--- config.mk ---
export PLATFORM = asap7
export DESIGN_NAME = fetch_queue
export DESIGN_NICKNAME = d
export VERILOG_FILES = /design/src/rtl/fetch_queue.sv
export SDC_FILE = /design/constraint.sdc
export NUM_CORES = 1
export LEC_CHECK = 0
export ABC_CLOCK_PERIOD_IN_PS = 800
export BUFFER_PORTS_ARGS = -buffer_cell BUFx2_ASAP7_75t_R
export CAP_MARGIN = 10
export CORE_MARGIN = 1.5
export CORE_UTILIZATION = 25
export CORNER = BC
export DETAILED_ROUTE_END_ITERATION = 16
export PLACE_DENSITY_LB_ADDON = 0.25
export SLEW_MARGIN = 0
export SYNTH_ARGS = -nofsm -noshare
export SYNTH_HDL_FRONTEND = slang
export SYNTH_SLANG_ARGS = --single-unit
--- constraint.sdc ---
# times in ps, capacitances in fF
create_clock -name clk_i -period 800 [get_ports clk_i]
set_clock_uncertainty 20 [all_clocks]
set_input_delay 160 -clock clk_i [delete_from_list [all_inputs] [get_ports clk_i]]
set_output_delay 160 -clock clk_i [all_outputs]
set_load 0.5 [all_outputs]
--- src/rtl/fetch_queue.sv ---
// ---------------------------------------------------------------------------
// fetch_queue
//
// Instruction-fetch front end: a PC generator feeding a DEPTH-entry prefetch
// FIFO of {PC+4, instr} pairs. The PC drives instruction memory directly, the
// returned instruction is captured in the same cycle, and decode drains the
// queue through a valid/ready handshake. A redirect flushes the queue and
// reloads the PC in a single cycle.
//
// Parameters:
//   DATA_W    instruction width
//   ADDR_W    PC / address width
//   DEPTH     queue entries (power of two, >= 2)
//   RESET_PC  PC loaded on reset
//
// Ports:
//   clk_i          clock, all state updates on rising edge
//   rst_i          synchronous active-high reset
//   start_i        fetch enable (level)
//   fetch_pc_o     instruction memory address (the PC register)
//   imem_instr_i   instruction for fetch_pc_o, returned in the same cycle
//   redirect_i     branch/jump taken: flush queue, reload PC
//   redirect_pc_i  redirect target; low two bits forced to zero
//   pop_valid_o    head entry available to decode
//   pop_ready_i    decode accepts head (low = stall)
//   pop_instr_o    head instruction
//   pop_pc4_o      head PC+4
//   count_o        current occupancy
//   full_o         count_o == DEPTH
//   empty_o        count_o == 0
// ---------------------------------------------------------------------------
module fetch_queue #(
    parameter int unsigned       DATA_W   = 32,
    parameter int unsigned       ADDR_W   = 32,
    parameter int unsigned       DEPTH    = 4,
    parameter logic [ADDR_W-1:0] RESET_PC = '0
) (
    input  logic                       clk_i,
    input  logic                       rst_i,
    input  logic                       start_i,
    output logic [ADDR_W-1:0]          fetch_pc_o,
    input  logic [DATA_W-1:0]          imem_instr_i,
    input  logic                       redirect_i,
    input  logic [ADDR_W-1:0]          redirect_pc_i,
    output logic                       pop_valid_o,
    input  logic                       pop_ready_i,
    output logic [DATA_W-1:0]          pop_instr_o,
    output logic [ADDR_W-1:0]          pop_pc4_o,
    output logic [$clog2(DEPTH+1)-1:0] count_o,
    output logic                       full_o,
    output logic                       empty_o
);

    localparam int unsigned PTR_W = $clog2(DEPTH);
    localparam int unsigned CNT_W = $clog2(DEPTH + 1);

    // ---------------------------------------------------------------------
    // State
    // ---------------------------------------------------------------------
    logic [ADDR_W-1:0] pc_q, pc_d;
    logic [PTR_W-1:0]  rd_ptr_q, rd_ptr_d;
    logic [PTR_W-1:0]  wr_ptr_q, wr_ptr_d;
    logic [CNT_W-1:0]  count_q, count_d;

    // Storage has no reset; only pointers and count define validity.
    logic [DATA_W-1:0] instr_mem_q [DEPTH];
    logic [ADDR_W-1:0] pc4_mem_q   [DEPTH];

    // ---------------------------------------------------------------------
    // Handshake decode
    // ---------------------------------------------------------------------
    logic              is_full;
    logic              is_empty;
    logic              push;
    logic              pop;
    logic [ADDR_W-1:0] pc_plus4;

    assign is_full  = (count_q == CNT_W'(DEPTH));
    assign is_empty = (count_q == '0);
    assign pc_plus4 = pc_q + ADDR_W'(4);

    // Redirect masks the head combinationally so decode can never accept a
    // wrong-path instruction in the cycle the branch resolves.
    assign pop_valid_o = !is_empty && !redirect_i;
    assign pop         = pop_valid_o && pop_ready_i;

    // A full queue may still accept a fetch when the head leaves this cycle.
    assign push = start_i && !redirect_i && (!is_full || pop);

    // ---------------------------------------------------------------------
    // Next state
    // ---------------------------------------------------------------------
    always_comb begin
        pc_d     = pc_q;
        rd_ptr_d = rd_ptr_q;
        wr_ptr_d = wr_ptr_q;
        count_d  = count_q;

        if (redirect_i) begin
            pc_d     = {redirect_pc_i[ADDR_W-1:2], 2'b00};
            rd_ptr_d = '0;
            wr_ptr_d = '0;
            count_d  = '0;
        end else begin
            if (push) begin
                pc_d     = pc_plus4;
                wr_ptr_d = wr_ptr_q + PTR_W'(1);
            end
            if (pop) begin
                rd_ptr_d = rd_ptr_q + PTR_W'(1);
            end
            count_d = count_q + CNT_W'(push) - CNT_W'(pop);
        end
    end

    always_ff @(posedge clk_i) begin
        if (rst_i) begin
            pc_q     <= RESET_PC;
            rd_ptr_q <= '0;
            wr_ptr_q <= '0;
            count_q  <= '0;
        end else begin
            pc_q     <= pc_d;
            rd_ptr_q <= rd_ptr_d;
            wr_ptr_q <= wr_ptr_d;
            count_q  <= count_d;
        end
    end

    // Gated by reset so a reset cycle never disturbs the storage either.
    always_ff @(posedge clk_i) begin
        if (!rst_i && push) begin
            instr_mem_q[wr_ptr_q] <= imem_instr_i;
            pc4_mem_q[wr_ptr_q]   <= pc_plus4;
        end
    end

    // ---------------------------------------------------------------------
    // Outputs (register-derived except pop_valid_o)
    // ---------------------------------------------------------------------
    assign fetch_pc_o  = pc_q;
    assign pop_instr_o = instr_mem_q[rd_ptr_q];
    assign pop_pc4_o   = pc4_mem_q[rd_ptr_q];
    assign count_o     = count_q;
    assign full_o      = is_full;
    assign empty_o     = is_empty;

endmodule

Word-level counts from Yosys, hierarchy flattened --
Memories as Yosys holds them, arrays and structs flattened. A register that Yosys moved wholly into a read port is not among the register bits. Index checks and enable logic that the tools add are counted.
Word-level totals: latch bits 0, word-level logic and storage cells 34, input bits 69, flip-flop bits (word level) 39, bits in writable memories 256, output and inout bits 102, ROM bits 0, memories kept 2
Operators by class: equal/unequal tests 1, shift operators 0, reduce and logical (&&, ||, !) cells 13, multiplexer cells 8, multiply operators 0, bitwise gates (word level) 0, divide/modulo/power cells 0, order comparisons 0, add/sub/neg operators 5
Memories:
- instr_mem_q | words 4, width 32, rd ports 1, clocked after memory_dff 1, wr ports 1, line 66 | logic [DATA_W-1:0] instr_mem_q [DEPTH];
- pc4_mem_q | words 4, width 32, rd ports 1, clocked after memory_dff 1, wr ports 1, line 67 | logic [ADDR_W-1:0] pc4_mem_q [DEPTH];
Operator list (number):
- two-way mux 32 bit | 2
- adder 32 x 3 -> 32 bit, second input constant | 1
- two-way mux 2 bit | 4
- logical AND 1 bit | 5
- adder 2 x 1 -> 2 bit, second input constant | 2
- zero test 1 bit | 4
- adder 3 x 1 -> 3 bit | 1
- == test 3 bit, second input constant | 1
- zero test 3 bit | 1
- subtractor 3 x 1 -> 3 bit | 1
- two-way mux 1 bit | 2
- nonzero test 2 bit | 1
- OR reduction 2 bit | 1
- logical OR 1 bit | 1

Longest topological paths before layout --
depth in word-level cells 9, mapped depth 12, depth with buffers taken out 9

Least setup slack after synthesis --
No wires, ideal clock.
path kind in2out, from input port redirect_i, to output port pop_valid_o, stages on the path 4, data arrival time 237.3 ps, path buffers 3, required time 620.0 ps, setup slack 382.7 ps, cells stage by stage BUFx3 BUFx2 BUFx2 NOR2x1
On the way: cells in the longest elaborated chain, start to end 2
RTL lines:
- start: declaration | line 43 | input logic redirect_i,
- zero test 1 bit | line 84 | assign pop_valid_o = !is_empty && !redirect_i;
- logical AND 1 bit | line 84
- end: declaration | line 45 | output logic pop_valid_o,
No other way between the ends.

==> results.txt <==
- Yosys instantiated no cell more often than AO21x1_ASAP7_75t_R.
- On the worst path, the slowest cell contributes a delay of 97 ps.
- Across the VDD grid, the largest voltage drop is 0.00179 V.
- Final number of hold-violating endpoints: 0
- The die covers 986 um2.
- First-pass GRT wire length: 7350 um
- Worst Slack Setup Final: 242 ps
- Counting flops and latches in the post-synthesis netlist gives 287.
- Root cell of the clock tree: BUFx8_ASAP7_75t_R
- Dividing the synthesized area by the synthesized cell count gives 0.123 um2.
- Half-perimeter wire length of the detailed placement result: 3120 um
- Outcome: completed
- Pin placement for this block handled 171 I/O pins.
* Count of warnings emitted by yosys: 1
- Netlist area before placement: 202 um2
- The worst hold path belongs to the class reg2reg.
- For flop-to-flop paths, the worst setup slack is 426 ps.
* Time the final worst path needs with I/O delays and setup: 558 ps
- Row count: 104
- Post-synthesis cell type count: 38
- Number of nets with antenna violations after detailed routing: 0
- After detailed routing, the total wire length is 4890 um.
- Share of the cycle needed by the critical path after routing: 69.7%
* Worst setup slack after placement: 278 ps
* Power density relative to cell area: 6660 nW/um2
- Endpoint of the most critical setup path: pop_pc4_o[23]
- Cell-by-cell trace of the critical path: BUFx6f, OA211x2, AO21x1, BUFx2
* # diodes: 0
* Final standard cell count with taps included and fillers excluded: 1979
- P_leak: 142 nW
- Actual transition at the worst max-transition pin: 255 ps
- Buffers inserted to repair hold after CTS numbered 0.
* Routability-driven placement congestion ratio: 0.526
- Ranked by instance count, the synthesized netlist is headed by AO21x1_ASAP7_75t_R, DFFHQNx1_ASAP7_75t_R, INVx1_ASAP7_75t_R, NOR2x1_ASAP7_75t_R, NAND2x1_ASAP7_75t_R.
- For the final routed database, the setup TNS stands at 0 ps.
* Synth top area share: 41.5%
- In the global route stage, overall resource usage came out at 5.78%.
- For the worst setup path, the data required time is 620 ps.
- Relative slew slack: 20.3%
- Share of flip-flops with an asynchronous set or reset after synthesis: 0%
* Critical path endpoint category: primary output
- The most used flip-flop cell after synthesis is DFFHQNx1_ASAP7_75t_R.
- TritonCTS built the clock tree.
- Via count of the first global-routing pass: 12700
- The die is 31.4 um tall.
- Share of cells above drive strength 1: 30.8%
* Total of buffers placed on input and output ports: 164
- Library cell occupying the most area in the post-synthesis netlist: DFFHQNx1_ASAP7_75t_R
- Post-CTS repair changed the size of 0 cells.
* Post-Synthesis Cells: 1635
- In the final design database the tool counted 1777 nets.
- The final-report max-slew violation count is 0.
* Setup repair after global routing missed its margin: false
- The worst setup path is launched from a register.
- Dpl cells: 1948
- In this run, CTS created clock tree buffers numbering 18.
* Layout-stage area growth over the synthesis result: 9.74%
- In the routed layout, each cell is associated on average with a via count of 7.03.
* Post-CTS Setup Repair Bufs: 0
* Number of inserted filler cells in the final layout: 3556
* Count of H-tree levels built during CTS: 1
* Chip Width: 31.4 um
- Routed wire per std cell: 2.47 um
* Initial core utilization: 25.3%
* Cell types with the largest area share after synthesis: DFFHQNx1_ASAP7_75t_R, AO21x1_ASAP7_75t_R, NOR2x1_ASAP7_75t_R
- Detailed Route Iter0 Violations: 291
- Before antenna repair, the detailed router went through 3 iterations.
- Clk sink count: 287
- After clock tree synthesis, the clock-pin slew on the worst setup and hold paths is 14 ps.
- The tool flagged a number of max-cap violations equal to 0.
* DR vias: 13900
- The largest individual stage delay along the critical path comes from the cell DFFHQNx3_ASAP7_75t_R.
* Maximum number of pins on one net before global-route repair: 72
- Floorplan core area: 796 um2
- The critical path is of the reg2out type.
- The worst register-to-register path ends at instr_mem_q[0][29].
- Arrival time reported for the critical path endpoint: 378 ps
- Setup violations remaining at the end of the flow were counted as 0.
* Residual overflow from global routing: 0
- The number of cells on the worst reg-to-reg path is 6.
- Crit Path Max Fanout: 71
- Clock insertion delay at the later pin of the skew report: 68 ps
* Sequential cell area fraction in the yosys report: 41.5%
* Highest attainable clock frequency: 1790 MHz
- Bufs on Longest Clock Path: 3
* R2R Path Start: count_o[1]
- For this run, design rule violations remaining after detail routing come to 0.
==> power breakdown <==
| part | leakage [nW] | internal, W | switching [W] |
|---|---|---|---|
| clock | 7.44 | 0.000256 | 0.000205 |
| combinational | 90.7 | 0.000172 | 0.000113 |
| sequential | 43.5 | 0.000669 | 0.0000582 |
==> layout make-up <==
cell class	count	area, um2	share of cell area (%)
Sequential cell	287	83.7	37.8
Clock buffer	26	7.17	3.24
Clock inverter	5	0.423	0.191
Tap cell	261	7.61	3.44
Inverter	178	7.80	3.53
Tie cell	4	0.175	0.0791
Multi-Input combinational cell	1040	101	45.6
Timing Repair Buffer	178	13.5	6.12
==> worst max-delay path, delay by kind of cell, from the launching register on <==
kind / cells / cell delay, ps
AO/OA/AOI/OAI: 2 / 65
flip-flops: 1 / 97
buffers and inverters: 2 / 67
==> logic make-up after synthesis <==
kind of cell	count (synthesis)	synth area share, %
and+or+nand+nor	505	22.7
adders and majority gates	1	0.101
DFF	287	41.5
other	1	0.0217
AOI/OAI and AO/OA	506	24.7
xor gates and xnor gates	28	2.23
buffers and inverters	307	8.74
==> per-stage QoR <==
| stage | utilization (%) | total power [W] | hold slack, ps | area (um2) |
|---|---|---|---|---|
| 2_1_floorplan | - | 0.000964 | 16.5 | 202 |
| 3_3_place_gp | 26.8 | 0.00103 | 17.5 | 214 |
| 3_5_place_dp | 26.8 | 0.00103 | 17.6 | 214 |
| 4_1_cts | 27.8 | 0.00149 | 17.8 | 221 |
| 5_1_grt | 27.8 | 0.00152 | 19.2 | 221 |
| 6_report | 27.8 | 0.00147 | 17.5 | 221 |
==> state kept, by name, indices dropped and copies added, names as in the netlist, named ones only <==
signal and flops:
fetch_pc_o 30, wr_ptr_q 2, instr_mem_q 128, count_o 3
rd_ptr_q 2, pc4_mem_q 120
==> placed cells by master (no fill, tap or decap), types with 6 or more instances in the layout <==
cell type | netlist | routed
AND2x2_ASAP7_75t_R | 121 | 121
XNOR2x2_ASAP7_75t_R | 26 | 26
AO21x1_ASAP7_75t_R | 324 | 324
BUFx3_ASAP7_75t_R | 13 | 8
NAND2x1_ASAP7_75t_R | 127 | 127
OR4x1_ASAP7_75t_R | 15 | 15
AND3x1_ASAP7_75t_R | 14 | 14
INVx1_ASAP7_75t_R | 177 | 177
BUFx16f_ASAP7_75t_R | 0 | 16
BUFx2_ASAP7_75t_R | 113 | 166
OA21x2_ASAP7_75t_R | 81 | 81
BUFx6f_ASAP7_75t_R | 3 | 6
NOR2x1_ASAP7_75t_R | 163 | 163
AO32x1_ASAP7_75t_R | 12 | 12
NOR3x1_ASAP7_75t_R | 6 | 6
OR5x1_ASAP7_75t_R | 8 | 6
OA211x2_ASAP7_75t_R | 66 | 66
OR3x1_ASAP7_75t_R | 29 | 29
AND5x1_ASAP7_75t_R | 9 | 6
DFFHQNx1_ASAP7_75t_R | 287 | 286
==> layer usage <==
layer  part of all wire (%)  routed length (um)  track usage, %  vias to the layer above
M2                       45                2220            14.4                     7740
M5                      2.0                  96           0.892                        0
M6                        0                   0               0                        0
M4                      8.3                 408            2.01                       85
M3                       44                2160            10.9                      578
M1                        -                   -               -                     5504
M7                        0                   0               0                        -
==> worst min path at each step <==
stage                          from         endpoint  slack (ps)  depth (start not counted)
finish              pc4_mem_q[2][3]  pc4_mem_q[2][3]          18                          1
global route        pc4_mem_q[2][3]  pc4_mem_q[2][3]          19                          1
CTS                 pc4_mem_q[2][3]  pc4_mem_q[2][3]          18                          1
detailed placement  pc4_mem_q[2][3]  pc4_mem_q[2][3]          18                          1
global placement    pc4_mem_q[2][3]  pc4_mem_q[2][3]          18                          1
floorplan           pc4_mem_q[2][3]  pc4_mem_q[2][3]          17                          1
Power figures use the tool's default switching activity.
